Note: the PDK is modified. The flow below ran on IHP SG13G2 with a modified .lib file, in which the cells' delays, pin capacitances and power were randomly rescaled. The results are therefore not those of the original IHP SG13G2. The other PDK files (.lef, .gds, wire RC) are unchanged.

## src/rtl/arb_pkg.sv

```systemverilog
// Shared types and helpers for the grant-driven packet mux.
package arb_pkg;

  typedef enum logic {
    IDLE   = 1'b0,
    LOCKED = 1'b1
  } arb_state_e;

  // Index width for an N-entry port set; never narrower than one bit.
  function automatic int idx_w(input int n);
    return (n > 1) ? $clog2(n) : 1;
  endfunction

endpackage

```

## src/rtl/arb_oh2idx.sv

```systemverilog
// One-hot to binary index encoder with a one-hot validity flag.
module arb_oh2idx
  import arb_pkg::*;
#(
  parameter int N  = 4,
  parameter int IW = idx_w(N)
) (
  input  logic [N-1:0]  oh,
  output logic [IW-1:0] idx,
  output logic          is_onehot
);

  // OR together the indices of set bits; only meaningful when one-hot.
  always_comb begin
    idx = '0;
    for (int i = 0; i < N; i++)
      if (oh[i]) idx = idx | IW'(i);
  end

  assign is_onehot = $onehot(oh);

endmodule

```

## src/rtl/arb_grant_mux.sv

```systemverilog
// Packet-locking mux steered by an upstream one-hot grant, with a
// single full-throughput output register.
module arb_grant_mux
  import arb_pkg::*;
#(
  parameter int N = 4,
  parameter int W = 32
) (
  input  logic                  clk,
  input  logic                  rst,
  input  logic [N-1:0]          grant,
  input  logic [N-1:0]          in_valid,
  input  logic [N-1:0][W-1:0]   in_data,
  input  logic [N-1:0]          in_last,
  output logic [N-1:0]          in_ready,
  output logic                  out_valid,
  output logic [W-1:0]          out_data,
  output logic                  out_last,
  output logic [idx_w(N)-1:0]   out_src,
  input  logic                  out_ready,
  output logic                  busy,
  output logic                  grant_err
);

  localparam int IW = idx_w(N);

  arb_state_e    state_q, state_d;
  logic [IW-1:0] lock_q;
  logic [IW-1:0] g_idx;
  logic          g_oh;
  logic          sel_ok;
  logic [IW-1:0] sel_idx;
  logic          can_load;
  logic          go;
  logic          accept;

  arb_oh2idx #(.N(N), .IW(IW)) u_oh2idx (
    .oh        (grant),
    .idx       (g_idx),
    .is_onehot (g_oh)
  );

  // Output register can take a beat when empty or draining this cycle.
  assign can_load = !out_valid || out_ready;

  // Source selection: the lock owner while locked, else a clean grant.
  always_comb begin
    sel_ok  = 1'b0;
    sel_idx = '0;
    if (state_q == LOCKED) begin
      sel_ok  = 1'b1;
      sel_idx = lock_q;
    end else if (g_oh) begin
      sel_ok  = 1'b1;
      sel_idx = g_idx;
    end
  end

  // Ready is a function of state, grant and output space only, never
  // of in_valid, and is forced low while reset is held.
  assign go = !rst && sel_ok && can_load;

  for (genvar i = 0; i < N; i++) begin : g_rdy
    assign in_ready[i] = go && (sel_idx == IW'(i));
  end

  assign accept = go && in_valid[sel_idx];

  // Next state: any accepted beat decides lock by its last flag.
  always_comb begin
    state_d = state_q;
    if (accept) state_d = in_last[sel_idx] ? IDLE : LOCKED;
  end

  // State and lock owner.
  always_ff @(posedge clk or posedge rst) begin
    if (rst) begin
      state_q <= IDLE;
      lock_q  <= '0;
    end else begin
      state_q <= state_d;
      if (accept) lock_q <= sel_idx;
    end
  end

  // Output stage: load replaces (or follows) a draining beat, else drain.
  always_ff @(posedge clk or posedge rst) begin
    if (rst) begin
      out_valid <= 1'b0;
      out_data  <= '0;
      out_last  <= 1'b0;
      out_src   <= '0;
    end else if (accept) begin
      out_valid <= 1'b1;
      out_data  <= in_data[sel_idx];
      out_last  <= in_last[sel_idx];
      out_src   <= sel_idx;
    end else if (out_ready) begin
      out_valid <= 1'b0;
    end
  end

  // Sticky flag for a grant with more than one bit set.
  always_ff @(posedge clk or posedge rst) begin
    if (rst)                   grant_err <= 1'b0;
    else if (|grant && !g_oh)  grant_err <= 1'b1;
  end

  assign busy = (state_q == LOCKED);

endmodule

```

## config.mk

```make
export PLATFORM = ihp-sg13g2
export DESIGN_NAME = arb_grant_mux
export DESIGN_NICKNAME = d
export VERILOG_FILES = /design/src/rtl/arb_pkg.sv /design/src/rtl/arb_oh2idx.sv /design/src/rtl/arb_grant_mux.sv
export SDC_FILE = /design/constraint.sdc
export NUM_CORES = 1
export LEC_CHECK = 0
export ABC_AREA = 1
export BUFFER_PORTS_ARGS = -buffer_cell sg13g2_buf_2
export CORE_MARGIN = 35
export CORE_UTILIZATION = 48
export DETAILED_ROUTE_END_ITERATION = 10
export LIB_FILES = /design/modified/sg13g2_stdcell_typ_1p20V_25C.lib
export PLACE_DENSITY = 0.83
export SETUP_SLACK_MARGIN = 0.05
export SLEW_MARGIN = 20
export SYNTH_ARGS = -nofsm -noshare
export SYNTH_HDL_FRONTEND = slang
export SYNTH_SLANG_ARGS = --single-unit
export TNS_END_PERCENT = 30
```

## constraint.sdc

```tcl
create_clock -name clk -period 2.2 [get_ports clk]
set_clock_uncertainty 0.2 [all_clocks]
set_input_delay 0.44 -clock clk [delete_from_list [all_inputs] [get_ports clk]]
set_output_delay 0.44 -clock clk [all_outputs]
set_load 0.005 [all_outputs]
```

## ihp-sg13g2_excerpts/config.mk

```make
# Some lines of ihp-sg13g2/config.mk
# The design's config.mk overrides what is set with ?=.
export DONT_USE_CELLS += \
sg13g2_lgcp_1 \
sg13g2_sighold \
sg13g2_slgcp_1 \
sg13g2_dfrbp_2
export IO_PLACER_V ?= Metal2
export IO_PLACER_H ?= Metal3
export CORE_MARGIN ?= 17.5
export PLACE_DENSITY ?= 0.65
export MIN_ROUTING_LAYER    ?= Metal2
export MAX_ROUTING_LAYER    ?= Metal5
```

## ihp-sg13g2_excerpts/tech.lef

```lef
# Some lines of ihp-sg13g2/lef/sg13g2_tech.lef
LAYER Metal1
  TYPE ROUTING ;
  DIRECTION HORIZONTAL ;
  PITCH 0.42 ;
  WIDTH 0.16 ;
END Metal1
LAYER Metal2
  TYPE ROUTING ;
  DIRECTION VERTICAL ;
  PITCH 0.48 ;
  WIDTH 0.20 ;
END Metal2
LAYER Metal3
  TYPE ROUTING ;
  DIRECTION HORIZONTAL ;
  PITCH 0.42 ;
  WIDTH 0.20 ;
END Metal3
LAYER Metal4
  TYPE ROUTING ;
  DIRECTION VERTICAL ;
  PITCH 0.48 ;
  WIDTH 0.20 ;
END Metal4
LAYER Metal5
  TYPE ROUTING ;
  DIRECTION HORIZONTAL ;
  PITCH 0.42 ;
  WIDTH 0.20 ;
END Metal5
# Some lines of ihp-sg13g2/lef/sg13g2_stdcell.lef
SITE CoreSite
  CLASS CORE ;
  SIZE 0.48 BY 3.78 ;
END CoreSite
```

## ihp-sg13g2_excerpts/setRC.tcl

```tcl
# Some lines of ihp-sg13g2/setRC.tcl
# Resistance in kohm and capacitance in pF, per um of wire. Final timing uses extracted values instead.
set_layer_rc -layer Metal2 -resistance 2.53519E-03 -capacitance 1.69121E-04
set_layer_rc -layer Metal3 -resistance 1.54329E-03 -capacitance 1.82832E-04
set_layer_rc -layer Metal4 -resistance 6.31424E-04 -capacitance 1.66454E-04
set_layer_rc -layer Metal5 -resistance 6.84051E-04 -capacitance 8.57431E-05
set_wire_rc -signal -resistance 2.07259E-03 -capacitance 1.73072E-04
set_wire_rc -clock -resistance 2.48603E-03 -capacitance 1.44812E-04
```

## ihp-sg13g2_excerpts/modified/cells.lib

```liberty
/* modified .lib (not the original values) */
/* An excerpt, not the whole library; the values are the modified ones that the flow read. Cells:
   for some kinds of gate, the type with the most total area after synthesis (run 1). It also covers
   part of the worst setup path after layout (run 1). Some of that path's arcs have their delay
   table, with only the index points near the path's slews and loads. The other tables are samples,
   cut to their first index points. Other cells, attributes and tables are omitted. */
/* /design/modified/sg13g2_stdcell_typ_1p20V_25C.lib (modified) */
library (sg13g2_stdcell_typ_1p20V_25C) {
  delay_model : table_lookup;
  capacitive_load_unit (1,pf);
  leakage_power_unit : "1pW";
  time_unit : "1ns";
  voltage_unit : "1V";
  input_threshold_pct_fall : 50;
  input_threshold_pct_rise : 50;
  nom_voltage : 1.2;
  output_threshold_pct_fall : 50;
  output_threshold_pct_rise : 50;
  slew_lower_threshold_pct_fall : 20;
  slew_lower_threshold_pct_rise : 20;
  slew_upper_threshold_pct_fall : 80;
  slew_upper_threshold_pct_rise : 80;
  power_lut_template (POWER_7x7ds1) {
    variable_1 : input_transition_time;
    variable_2 : total_output_net_capacitance;
  }
  lu_table_template (TIMING_DELAY_7x7ds1) {
    variable_1 : input_net_transition;
    variable_2 : total_output_net_capacitance;
  }
  power_lut_template (passive_POWER_7x1ds1) {
    variable_1 : input_transition_time;
  }
  cell (sg13g2_a21oi_2) {
    area : 14.5152;
    cell_leakage_power : 357.156;
    pin (Y) {
      direction : "output";
      function : "!((A1*A2)+B1)";
      timing () {
        related_pin : "A1";
        timing_sense : negative_unate;
        timing_type : combinational;
        cell_rise (TIMING_DELAY_7x7ds1) {
          index_1 ("0.0186, 0.0966, 0.174");
          index_2 ("0.001, 0.0468");
          values ( \
            "0.0281749, 0.117823", \
            "0.0444166, 0.139189", \
            "0.0529581, 0.157094" \
          );
        }
      }
    }
    pin (A1) {
      direction : "input";
      capacitance : 0.00558052;
    }
    pin (A2) {
      direction : "input";
      capacitance : 0.00583707;
    }
    pin (B1) {
      direction : "input";
      capacitance : 0.00541451;
    }
  }
  cell (sg13g2_buf_16) {
    area : 45.36;
    cell_leakage_power : 2729.22;
    pin (X) {
      direction : "output";
      function : "A";
      internal_power () {
        related_pin : "A";
        rise_power (POWER_7x7ds1) {
          index_1 ("0.0186, 0.0966, 0.174");
          index_2 ("0.001, 0.3744, 0.624");
          values ( \
            "0.107674, 0.119823, 0.120633", \
            "0.105981, 0.114413, 0.117212", \
            "0.107705, 0.112565, 0.113403" \
          );
        }
      }
    }
    pin (A) {
      direction : "input";
      capacitance : 0.0131284;
    }
  }
  cell (sg13g2_buf_2) {
    area : 9.072;
    pin (X) {
      direction : "output";
      function : "A";
      timing () {
        related_pin : "A";
        timing_sense : positive_unate;
        timing_type : combinational;
        cell_rise (TIMING_DELAY_7x7ds1) {
          index_1 ("0.0966, 0.174");
          index_2 ("0.001, 0.0468");
          values ( \
            "0.105664, 0.186137", \
            "0.133038, 0.215185" \
          );
        }
        cell_fall (TIMING_DELAY_7x7ds1) {
          index_1 ("0.0186, 0.0966");
          index_2 ("0.001, 0.0468");
          values ( \
            "0.0689839, 0.138502", \
            "0.109981, 0.180968" \
          );
        }
      }
    }
    pin (A) {
      direction : "input";
      capacitance : 0.00201683;
    }
  }
  cell (sg13g2_dfrbpq_1) {
    area : 48.9888;
    cell_leakage_power : 551.357;
    pin (Q) {
      direction : "output";
      function : "IQ";
      timing () {
        related_pin : "CLK";
        timing_sense : non_unate;
        timing_type : rising_edge;
        cell_rise (TIMING_DELAY_7x7ds1) {
          index_1 ("0.0186, 0.0966, 0.174");
          index_2 ("0.001, 0.0234, 0.039");
          values ( \
            "0.131302, 0.186107, 0.222492", \
            "0.162862, 0.21815, 0.254633", \
            "0.184424, 0.23961, 0.276084" \
          );
        }
      }
    }
    pin (CLK) {
      direction : "input";
      capacitance : 0.00224344;
      internal_power () {
        rise_power (passive_POWER_7x1ds1) {
          index_1 ("0.0186, 0.0966");
          values ( \
            "0.017233, 0.0166304" \
          );
        }
      }
    }
    pin (D) {
      direction : "input";
      capacitance : 0.00114989;
    }
    pin (RESET_B) {
      direction : "input";
      capacitance : 0.00412019;
    }
    ff (IQ,IQN) {
      clear : "RESET_B'";
      clocked_on : "CLK";
      next_state : "D";
    }
  }
  cell (sg13g2_inv_1) {
    area : 5.4432;
    cell_leakage_power : 82.5342;
    pin (Y) {
      direction : "output";
      function : "!(A)";
      timing () {
        related_pin : "A";
        timing_sense : negative_unate;
        timing_type : combinational;
        cell_rise (TIMING_DELAY_7x7ds1) {
          index_1 ("0.0186, 0.0966");
          index_2 ("0.001, 0.0234, 0.039");
          values ( \
            "0.0224155, 0.0925376, 0.139669", \
            "0.0434184, 0.138843, 0.187853" \
          );
        }
      }
    }
    pin (A) {
      direction : "input";
      capacitance : 0.00275275;
    }
  }
  cell (sg13g2_nand2_2) {
    area : 10.8864;
    cell_leakage_power : 338.855;
    pin (Y) {
      direction : "output";
      function : "!(A*B)";
      timing () {
        related_pin : "A";
        timing_sense : negative_unate;
        timing_type : combinational;
        cell_rise (TIMING_DELAY_7x7ds1) {
          index_1 ("0.0186, 0.0966");
          index_2 ("0.001, 0.0468");
          values ( \
            "0.0159469, 0.0676206", \
            "0.0303981, 0.100895" \
          );
        }
      }
      internal_power () {
        related_pin : "B";
        rise_power (POWER_7x7ds1) {
          index_1 ("0.0186, 0.0966");
          index_2 ("0.001, 0.0468");
          values ( \
            "0.0039911, 0.00433609", \
            "0.00369986, 0.00405203" \
          );
        }
      }
    }
    pin (A) {
      direction : "input";
      capacitance : 0.00369047;
    }
    pin (B) {
      direction : "input";
      capacitance : 0.00377067;
    }
  }
  cell (sg13g2_nor2_2) {
    area : 10.8864;
    cell_leakage_power : 160.885;
    pin (Y) {
      direction : "output";
      function : "!(A+B)";
      timing () {
        related_pin : "A";
        timing_sense : negative_unate;
        timing_type : combinational;
        cell_rise (TIMING_DELAY_7x7ds1) {
          index_1 ("0.0186, 0.0966, 0.174");
          index_2 ("0.001, 0.0234");
          values ( \
            "0.0323036, 0.0870865", \
            "0.051437, 0.112256", \
            "0.0611641, 0.131799" \
          );
        }
      }
    }
    pin (A) {
      direction : "input";
      capacitance : 0.00551315;
    }
    pin (B) {
      direction : "input";
      capacitance : 0.0053241;
    }
  }
  cell (sg13g2_o21ai_1) {
    area : 9.072;
    cell_leakage_power : 186.161;
    pin (Y) {
      direction : "output";
      function : "!((A1+A2)*B1)";
      timing () {
        related_pin : "A1";
        timing_sense : negative_unate;
        timing_type : combinational;
        cell_rise (TIMING_DELAY_7x7ds1) {
          index_1 ("0.0186, 0.0966");
          index_2 ("0.001, 0.0234, 0.039");
          values ( \
            "0.0581521, 0.194555, 0.287956", \
            "0.082953, 0.222748, 0.316395" \
          );
        }
      }
    }
    pin (A1) {
      direction : "input";
      capacitance : 0.0028321;
    }
    pin (A2) {
      direction : "input";
      capacitance : 0.0028061;
    }
    pin (B1) {
      direction : "input";
      capacitance : 0.00269609;
    }
  }
}
```

Results with the modified .lib:
-- Use of the excerpt's cells after synthesis (run 1)
- instances and area (cell ; count ; total area (um^2)):
    dfrbpq_1 ; 38 ; 1861.6
    nand2_2 ; 96 ; 1045.1
    buf_16 ; 7 ; 317.5
    buf_2 ; 10 ; 90.7
    nor2_2 ; 5 ; 54.4
    inv_1 ; 7 ; 38.1
    a21oi_2 ; 1 ; 14.5
    o21ai_1 ; 1 ; 9.1
    types not in the excerpt (12) ; 226 ; 1979.5
    total ; 391 ; 5410.5

-- Cell delays on the worst setup path of the routed design (run 1)
With extracted wires. A load is pins plus wire; the timer also models wire resistance, so a delay can differ from the table's value at that load.
- kind: input-to-output
- arrival at the input port: 0.4400 ns
- arc by arc (cell ; pins ; edges ; wire delay to the input (ns) ; input transition (ns) ; load (pF) ; arc delay (ns) ; output arrival (ns)):
    buf_2 ; A->X ; fall->fall ; 0.0001 ; 0.0001 ; 0.0104 ; 0.0734 ; 0.5135
    nor2_2 ; A->Y ; fall->rise ; 0.0001 ; 0.0314 ; 0.0089 ; 0.0550 ; 0.5687
    nand2_1 ; A->Y ; rise->fall ; 0.0001 ; 0.0451 ; 0.0098 ; 0.0603 ; 0.6291
    nand2_2 ; B->Y ; fall->rise ; 0.0002 ; 0.0539 ; 0.0124 ; 0.0421 ; 0.6714
    nand2_2 ; A->Y ; rise->fall ; 0.0002 ; 0.0337 ; 0.0052 ; 0.0322 ; 0.7038
    nand2_2 ; A->Y ; fall->rise ; 0.0000 ; 0.0235 ; 0.0182 ; 0.0367 ; 0.7405
    nand2_2 ; A->Y ; rise->fall ; 0.0002 ; 0.0410 ; 0.0289 ; 0.0768 ; 0.8175
    buf_2 ; A->X ; fall->fall ; 0.0003 ; 0.0764 ; 0.0394 ; 0.1577 ; 0.9756
    nor3_1 ; A->Y ; fall->rise ; 0.0001 ; 0.0829 ; 0.0065 ; 0.1202 ; 1.0960
    buf_2 ; A->X ; rise->rise ; 0.0001 ; 0.1126 ; 0.0094 ; 0.1262 ; 1.2222
- arrival: 1.2224 ns
- required time: 1.5600 ns
- setup slack: 0.3376 ns

Results with the modified .lib:
==> results of run 1 <==
-- cell usage in the layout (no fill, tap or decap), drive strengths merged --
cell,netlist,layout
a21oi,1,1
nand3,70,70
dfrbpq,38,38
nand2,192,192
nand2b,2,2
buf,31,246
nor2b,2,2
nor3,4,4
nand4,36,36
o21ai,1,1
nor2,6,6
inv,8,8
-- power breakdown --
group / internal [mW] / switching [mW]
Clock: 0.245 / 0.140
Combinational: 0.747 / 0.657
Sequential: 2.07 / 0.0940
Total: 3.06 / 0.890
-- worst min-delay path, cell delays in order, from the launching register on --
cell      delay [ns]
dfrbpq_1        0.15
nand2_2         0.02
nand2_2         0.02
-- cell usage after synthesis, types with 2 or more instances --
library cell   n  share of area
inv_1          7         0.0070
nand2_2       96           0.19
buf_2         10          0.017
nor3_1         4         0.0067
nand2_1       96           0.13
buf_1          9          0.012
buf_16         7          0.059
nand2b_1       2         0.0034
buf_4          2         0.0054
nand4_1       36          0.072
dfrbpq_1      38           0.34
nand3_1       70           0.12
nor2_2         5          0.010
buf_8          3          0.013
-- through the flow --
step / hold WS [ns] / worst slack (ns) / total power, mW
3_5_place_dp: 0.01431 / 0.3033 / 3.604
4_1_cts: 0.02625 / 0.3400 / 3.989
6_report: 0.02314 / 0.3376 / 3.954
3_3_place_gp: 0.01248 / 0.3872 / 3.549
2_1_floorplan: 0.01327 / 0.2847 / 3.120
5_1_grt: 0.03504 / 0.2683 / 4.172
-- how the worst min path moves through the flow --
stage            startpoint           end  slack, ns
3_3_place_gp   out_data[22]  out_data[22]       0.01
3_5_place_dp   out_data[11]  out_data[11]       0.01
6_report       out_data[18]  out_data[18]       0.02
2_1_floorplan  out_data[25]  out_data[25]       0.01
4_1_cts        out_data[11]  out_data[11]       0.03
5_1_grt        out_data[28]  out_data[28]       0.04
-- cell families after synthesis --
group                  Yosys count
AND/OR/NAND/NOR                312
buffers and inverters           39
AO/OA/AOI/OAI                    2
flip-flops                      38
-- routing by layer --
| layer | share of wire | GRT usage |
|---|---|---|
| Metal5 | 0.00027 | 0 |
| Metal4 | 0.032 | 0.0005644 |
| Metal3 | 0.43 | 0.1209 |
| Metal2 | 0.54 | 0.2008 |
-- sequential cells by signal (all words and copies together) (netlist names) --
register and flops:
busy 1, grant_err 1, lock_q 2, out_data 32, out_last 1, out_valid 1
-- layout make-up --
cell class | count | area, sq um | share of cell area
timing repair buffer | 235 | 2048 | 0.2912
inverter | 8 | 45.36 | 0.006448
multi-input combinational | 314 | 2930 | 0.4166
clock buffer | 11 | 148.8 | 0.02115
sequential | 38 | 1862 | 0.2646
==> impl_metrics.json, run 1 <==
{
  "status": "finished, final reports clean",
  "dp_cells": 595,
  "fin_crit_ns": 1.862,
  "synth_mux_area_frac": 0,
  "yosys_warnings": 1,
  "stdcell_area_sq_um": 7034,
  "cp-end-kind": "output pin",
  "finalHoldViolations": 0,
  "initial_core_util": 0.4997,
  "ys_types": 20,
  "antennaDiodeCount": 0,
  "boundaryPins": 185,
  "htreeDepth": 3,
  "wl_metal4_um": 604,
  "dr.pass1.iters": 4,
  "synth_area_sq_um": 5411,
  "port_buffers": 184,
  "numCtsBuffers": 9,
  "grt_pass1_wl_um": 26430,
  "wl_metal2_um": 10160,
  "drive_gt1_frac": 0.5017,
  "drv_slew": 0,
  "place_congestion": 0.6002,
  "core_sq_um": 10830,
  "fin_cells": 606,
  "synth_cells": 391,
  "placed_area_sq_um": 6886,
  "via_per_inst": 5.609,
  "synth-seq-area-share": 0.3441,
  "post_cts_resized": 0,
  "cpPeakStageDelay_ns": 0.16,
  "max_cap_violations": 0,
  "die_h_um": 176.2,
  "nWellTaps": 0,
  "drt-total-wl_um": 18780,
  "syn_nets": 534,
  "finalSetupTns_ns": 0,
  "final_core_util": 0.6497,
  "metal3_length_um": 8003,
  "clockBufferDepth": 2,
  "synth-compound-area-share": 0.004359,
  "synth-xor-area-share": 0,
  "hold_class": "flip-flop to flip-flop",
  "clkSlewWorstSetupHoldPaths_ns": 0.04,
  "grt_pass1_vias": 3509,
  "synthFlopType": "dfrbpq_1",
  "vias": 3399,
  "clkLatencyLatePin_ns": 0.24,
  "relSlewSlack": 0.9003,
  "cp_top_family": "simple AND/OR/NAND/NOR gates",
  "peakVddDrop_mv": 16.57,
  "wire_per_inst_um": 30.99,
  "crit_path_end": "in_ready[3]",
  "tritoncts": "done",
  "p_leak_nw": 361.9,
  "grt_start_max_net_pins": 9,
  "r2r_start": "busy",
  "required_ns": 1.56,
  "final_antenna_net_count": 0,
  "fanout_violations": 0,
  "grt-ovfl-total": 0,
  "cts.sinks": 38,
  "max_clock_freq_mhz": 536.9,
  "critPathKind": "input port to output pin",
  "area_growth_pct": 30.01,
  "dp_hpwl_um": 16500,
  "avgSynthCellArea_sq_um": 13.84,
  "yosys.area_share.simple": 0.5372,
  "die_area_sq_um": 31040,
  "drcViolationCount": 0,
  "tightestPinTransition_ns": 0.2500,
  "cp.depth": 10,
  "ctsHoldBuffers": 0,
  "rr_endpoint": "out_data[23]",
  "critPathSlowestCell": "buf_2",
  "core.rowCount": 27,
  "rr_worst_depth": 10,
  "cts_setup_buffers": 0,
  "finalCritPeriodShare": 0.8465,
  "r2r_setup_slack_ns": 0.69,
  "hold-path-cell-count": 2,
  "critPathLaunch": "grant[2]",
  "path_max_fanout": 8,
  "cp_num_buf_inv": 3,
  "n_fill_cell": 564,
  "crit_path_frequent_cell": "nand2_2",
  "ys_ff_latch": 38,
  "cts_root_buf": "buf_4",
  "rsz0062_at_grt": "false",
  "setup_viol": 0,
  "power_density_nw_per_um2": 562.1,
  "finalNetCount": 749,
  "path_cells": "buf_2, nor2_2, nand2_1, nand2_2, nand2_2, nand2_2, nand2_2, buf_2, nor3_1, buf_2",
  "drt-initial-drc-count": 185,
  "startpoint_type": "input port",
  "antenna_found_initial": 0,
  "grt_usage": 0.07847,
  "cp_data_arrival_time_ns": 1.22,
  "die_w_um": 176.2,
  "synth_comb_area_leader": "simple AND/OR/NAND/NOR gates"
}
Note: power is estimated with default switching activity, not from simulation.
==> inputs of run 2 (changes only) <==
--- a/config.mk
+++ b/config.mk
@@ -8,10 +8,10 @@
 export ABC_AREA = 1
 export BUFFER_PORTS_ARGS = -buffer_cell sg13g2_buf_2
 export CORE_MARGIN = 35
-export CORE_UTILIZATION = 48
+export CORE_UTILIZATION = 43
 export DETAILED_ROUTE_END_ITERATION = 10
 export LIB_FILES = /design/modified/sg13g2_stdcell_typ_1p20V_25C.lib
-export PLACE_DENSITY = 0.83
+export PLACE_DENSITY = 0.79
 export SETUP_SLACK_MARGIN = 0.05
 export SLEW_MARGIN = 20
 export SYNTH_ARGS = -nofsm -noshare
==> constraint.sdc (replaced) <==
create_clock -name clk -period 1.6 [get_ports clk]
set_clock_uncertainty 0.2 [all_clocks]
set_input_delay 0.32 -clock clk [delete_from_list [all_inputs] [get_ports clk]]
set_output_delay 0.32 -clock clk [all_outputs]
set_load 0.005 [all_outputs]
Results with the modified .lib:
==> run 2 against run 1 <==
Against the previous run:
- critical path depth unchanged
- core utilization is 3.6 points lower
- register-to-register slack lost 0.39 ns
- sequential power up 37%
- non-clock buffer count increased by 22
- total power is 41% higher
- critical endpoint is now in_ready[0]
==> impl_metrics.json, run 2 (synthesis results as in run 1) <==
{
  "critPathKind": "input port to output pin",
  "core_sq_um": 11840,
  "power_density_nw_per_um2": 766.7,
  "top_regs": "out_data x32, lock_q x2",
  "cp_data_arrival_time_ns": 1.02,
  "die_area_sq_um": 33190,
  "antennaDiodeCount": 0,
  "dp_cells": 617,
  "critPathLaunch": "grant[3]",
  "max_cap_violations": 0,
  "switching_share": 0.2226,
  "place_congestion": 0.6081,
  "antenna_found_initial": 0,
  "drt-initial-drc-count": 199,
  "fin_cells": 628,
  "wl_metal2_um": 10350,
  "intPower_mw": 4.326,
  "seqPwrFrac": 0.535,
  "final_core_util": 0.6133,
  "numCtsBuffers": 9,
  "cp-end-kind": "output pin",
  "p_leak_nw": 404.4,
  "clkLatencyLatePin_ns": 0.24,
  "startpoint_type": "input port",
  "grt_usage": 0.07374,
  "clkSlewWorstSetupHoldPaths_ns": 0.04,
  "cp_num_buf_inv": 3,
  "clockPowerShare": 0.095,
  "regMostFlops": "out_data",
  "cts_root_buf": "buf_4",
  "port_buffers": 184,
  "max_clock_freq_mhz": 651.3,
  "largest_register_ffs": 32,
  "cpPeakStageDelay_ns": 0.13,
  "finalCritPeriodShare": 0.9596,
  "cts.sinks": 38,
  "n_fill_cell": 680,
  "stdcell_area_sq_um": 7259,
  "initial_core_util": 0.4571,
  "grt_start_max_net_pins": 9,
  "grt-ovfl-total": 0,
  "critPathSlowestCell": "buf_2",
  "finalSetupTns_ns": 0,
  "multi_input_area_sq_um": 2952,
  "peakVddDrop_mv": 18.89,
  "required_ns": 1.08,
  "area_growth_pct": 34.17,
  "metal3_length_um": 8009,
  "setup_viol": 0,
  "final_common_cell": "buf_2",
  "boundaryPins": 185,
  "final_antenna_net_count": 0,
  "layout.area.seq_sq_um": 1863,
  "die_w_um": 182.2,
  "fanout_violations": 0,
  "cp_top_family": "simple AND/OR/NAND/NOR gates",
  "grt_pass1_vias": 3541,
  "p_total_mw": 5.566,
  "placed_area_sq_um": 7076,
  "die_h_um": 182.2,
  "drt-total-wl_um": 19020,
  "rsz0062_at_grt": "true",
  "fin_crit_ns": 1.535,
  "wl_metal4_um": 663,
  "dr.pass1.iters": 4,
  "status": "finished, final reports clean",
  "wire_per_inst_um": 30.29,
  "clockBufferDepth": 2,
  "grt_pass1_wl_um": 26880,
  "cts_setup_buffers": 0,
  "drive_gt1_frac": 0.5223,
  "finalNetCount": 771,
  "drv_slew": 0,
  "relSlewSlack": 0.9130,
  "dp_hpwl_um": 16920,
  "p_comb_frac": 0.370,
  "hold_class": "flip-flop to flip-flop",
  "path_cells": "buf_2, nor2_2, nand2_1, nand2_2, nand2_2, nand2_2, nand3_1, buf_2, nor3_1, buf_2",
  "htreeDepth": 3,
  "switchingPower_mw": 1.239,
  "nWellTaps": 0,
  "via_per_inst": 5.573,
  "vias": 3500,
  "holdCritStartpoint": "out_data[23]",
  "core.rowCount": 28,
  "drcViolationCount": 0,
  "path_max_fanout": 4,
  "tightestPinTransition_ns": 0.2181,
  "finalHoldViolations": 0,
  "tritoncts": "done",
  "layout_common_cells": "buf_2 (209), nand2_1 (96), nand2_2 (96), nand3_1 (70), buf_1 (49)",
  "r2r_start": "busy"
}
==> run 2: final cells by class <==
class                           instances  area share
Timing Repair Buffer                  257      0.3097
Multi-Input combinational cell        314      0.4066
Inverter                                8    0.006498
Sequential cell                        38      0.2567
Clock buffer                           11     0.02049
==> run 2: path summary, 6_finish.rpt <==
check | slack, ns | endpoint | depth (start not counted)
min | 0.02 | out_data[23] | 2
max in group asynchronous | 0.59 | out_data[19] | 4
max | 0.06 | in_ready[0] | 10
min reg2reg | 0.02 | out_data[23] | 2
max reg2reg | 0.30 | out_data[26] | 12
min in group asynchronous | 0.25 | lock_q[1] | 3
==> run 2: stage by stage <==
stage | setup slack, ns | hold WS (ns)
floorplan | 0.1688 | 0.01327
global placement | 0.04011 | 0.01250
detailed placement | 0.01765 | 0.01430
CTS | 0.05341 | 0.02555
global route | 0.01913 | 0.03215
finish | 0.06456 | 0.02325
==> run 2: power by group through the flow <==
stage	clock (mW)	combinational (mW)	sequential [mW]
after floorplan	0	1.29	3.00
after global placement	0	2.02	2.99
after detailed placement	0	2.05	3.01
after CTS	0.545	2.06	2.98
after global routing	0.580	2.28	3.00
final	0.531	2.06	2.98
==> run 2: timing repair <==
| action | CTS | global route |
|---|---|---|
| cloned | 0 | 0 |
| setup endpoints to repair | 2 | 4 |
| hold buffers | 0 | 0 |
| pin swaps | 0 | 0 |
| resized for setup | 1 | 7 |
| endpoints found under the hold margin | 0 | 0 |
==> run 2: per-layer routing <==
layer,vias up,global-route usage,part of all wire
Metal2,1583,0.1890,0.54
Metal4,0,0.001167,0.035
Metal3,114,0.1127,0.42
Metal1,1803,-,-
Metal5,-,0,0
==> run 2: tightest hold or removal path, delay by kind of cell, from the launching register on <==
kind / cells / cell delay, ns
and+or+nand+nor: 2 / 0.05
DFF: 1 / 0.15
==> inputs of run 3 (changes only) <==
--- a/config.mk
+++ b/config.mk
@@ -7,9 +7,12 @@
 export LEC_CHECK = 0
 export ABC_AREA = 1
 export BUFFER_PORTS_ARGS = -buffer_cell sg13g2_buf_2
+export CAP_MARGIN = 20
+export CORE_ASPECT_RATIO = 1.2
 export CORE_MARGIN = 35
 export CORE_UTILIZATION = 43
 export DETAILED_ROUTE_END_ITERATION = 10
+export HOLD_SLACK_MARGIN = 0.06
 export LIB_FILES = /design/modified/sg13g2_stdcell_typ_1p20V_25C.lib
 export PLACE_DENSITY = 0.79
 export SETUP_SLACK_MARGIN = 0.05
Results with the modified .lib:
==> run 3 against run 2 <==
Against the previous run:
- non-clock buffer count is 29 higher
- critical path depth stayed put
- combinational power is 31% higher
- design area is 7.2% higher
- die area is 0.20% higher
- sequential power hardly changed
==> impl_metrics.json, run 3 (synthesis results as in run 1) <==
{
  "place_congestion": 0.6249,
  "startpoint_type": "input port",
  "numCtsBuffers": 9,
  "tightestPinTransition_ns": 0.2230,
  "wl_metal4_um": 535,
  "fanout_violations": 0,
  "final_core_util": 0.6494,
  "vias": 3574,
  "clkLatencyLatePin_ns": 0.25,
  "grt_start_max_net_pins": 9,
  "final_common_cell": "buf_2",
  "tritoncts": "done",
  "die_h_um": 192.9,
  "top_layer_used": "Metal4",
  "cts.sinks": 38,
  "clockBufferDepth": 2,
  "regMostFlops": "out_data",
  "htreeDepth": 3,
  "metal3_length_um": 9434,
  "port_buffers": 184,
  "layout_common_cells": "buf_2 (196), nand2_2 (97), nand2_1 (95), nand3_1 (70), buf_1 (54)",
  "largest_register_ffs": 32,
  "cts_root_buf": "buf_4",
  "core.rowCount": 31,
  "dp_hpwl_um": 16460,
  "finalSetupTns_ns": 0,
  "die_w_um": 172.4,
  "path_max_fanout": 5,
  "grt_pass1_vias": 3724,
  "dr.pass1.iters": 4,
  "r2r_setup_slack_ns": 0.22,
  "finalHoldViolations": 0,
  "status": "finished, final reports clean",
  "drt-total-wl_um": 19670,
  "peakVddDrop_mv": 15.89,
  "relSlewSlack": 0.9111,
  "final_antenna_net_count": 0,
  "multi_input_area_sq_um": 2941,
  "antenna_found_initial": 0,
  "setup_viol": 0,
  "cp_data_arrival_time_ns": 0.99,
  "initial_core_util": 0.4516,
  "hold_class": "flip-flop to flip-flop",
  "max_clock_freq_mhz": 662.5,
  "top_regs": "out_data x32, lock_q x2",
  "via_per_inst": 5.440,
  "grt_pass1_wl_um": 27630,
  "drcViolationCount": 0,
  "power_density_nw_per_um2": 793.2,
  "p_leak_nw": 406.3,
  "required_ns": 1.08,
  "drive_gt1_frac": 0.4779,
  "max_cap_violations": 0,
  "wl_metal2_um": 9700,
  "die_area_sq_um": 33250,
  "nWellTaps": 0,
  "boundaryPins": 185,
  "rsz0062_at_grt": "true",
  "cp-end-kind": "output pin",
  "grt-ovfl-total": 0,
  "drt-initial-drc-count": 182,
  "antennaDiodeCount": 0,
  "critPathKind": "input port to output pin",
  "finalNetCount": 800,
  "finalCritPeriodShare": 0.9435,
  "hold_ws_ns": 0.05644,
  "drv_slew": 0,
  "grt_usage": 0.07810,
  "area_growth_pct": 43.80,
  "core_sq_um": 11980,
  "layout.area.seq_sq_um": 1863,
  "n_fill_cell": 669,
  "clkSlewWorstSetupHoldPaths_ns": 0.05,
  "fin_crit_ns": 1.510,
  "wire_per_inst_um": 29.94
}
[run 3: changes by cell type in the layout (fill, tap and decap cells not counted), sizes merged]
| cell | before | now |
|---|---|---|
| dlygate4sd3 | 0 | 37 |
| buf | 268 | 260 |
[run 3: final timing paths]
path,startpoint,to,cells past startpoint
worst max-delay path,grant[2],in_ready[0],10
worst min-delay path,busy,busy,2
worst max register to register,busy,out_data[12],12
worst min register to register,busy,busy,2
max in group asynchronous,rst,out_data[27],4
min in group asynchronous,rst,out_data[29],3
[run 3: final cells by class]
| class | instances | share of cell area |
|---|---|---|
| multi-input combinational | 314 | 0.3780 |
| inverter | 8 | 0.006063 |
| timing repair buffer | 286 | 0.3573 |
| clock buffer | 11 | 0.01912 |
| sequential | 38 | 0.2395 |
[run 3: worst max-delay path: stages]
cell and delay, ns:
buf_2 0.07, nor2_2 0.06, nand2_1 0.04, nand2_2 0.03, nand2_2 0.03, nand2_2 0.04
nand3_1 0.06, buf_2 0.12, nor3_1 0.09, buf_2 0.12
[run 3: what timing repair did]
action	4_1_cts	5_1_grt
hold endpoints to repair	37	0
hold buffers	37	0
resized for setup	0	7
setup buffers	0	4
endpoints found under the setup margin	0	4
[run 3: per-stage QoR]
| step | std cells | total power [mW] | setup slack (ns) | cell area, sq um |
|---|---|---|---|---|
| 3_5_place_dp | 605 | 5.001 | 0.02347 | 6965 |
| 6_report | 657 | 6.172 | 0.09048 | 7780 |
| 2_1_floorplan | 391 | 4.289 | 0.1688 | 5412 |
| 3_3_place_gp | 605 | 4.933 | 0.04754 | 6965 |
| 5_1_grt | 657 | 6.486 | 0.006796 | 7780 |
| 4_1_cts | 653 | 6.112 | 0.05447 | 7718 |
[run 3: where the power goes]
| group | internal [mW] | switching, mW |
|---|---|---|
| clock network | 0.337 | 0.196 |
| registers | 2.85 | 0.101 |
| logic | 1.67 | 1.02 |
| total | 4.86 | 1.32 |
[run 3: per-layer routing]
layer / vias to the layer above / GRT usage
Metal1: 1859 / -
Metal2: 1615 / 0.1820
Metal3: 100 / 0.1338
Metal4: 0 / 0.001207
Metal5: - / 0
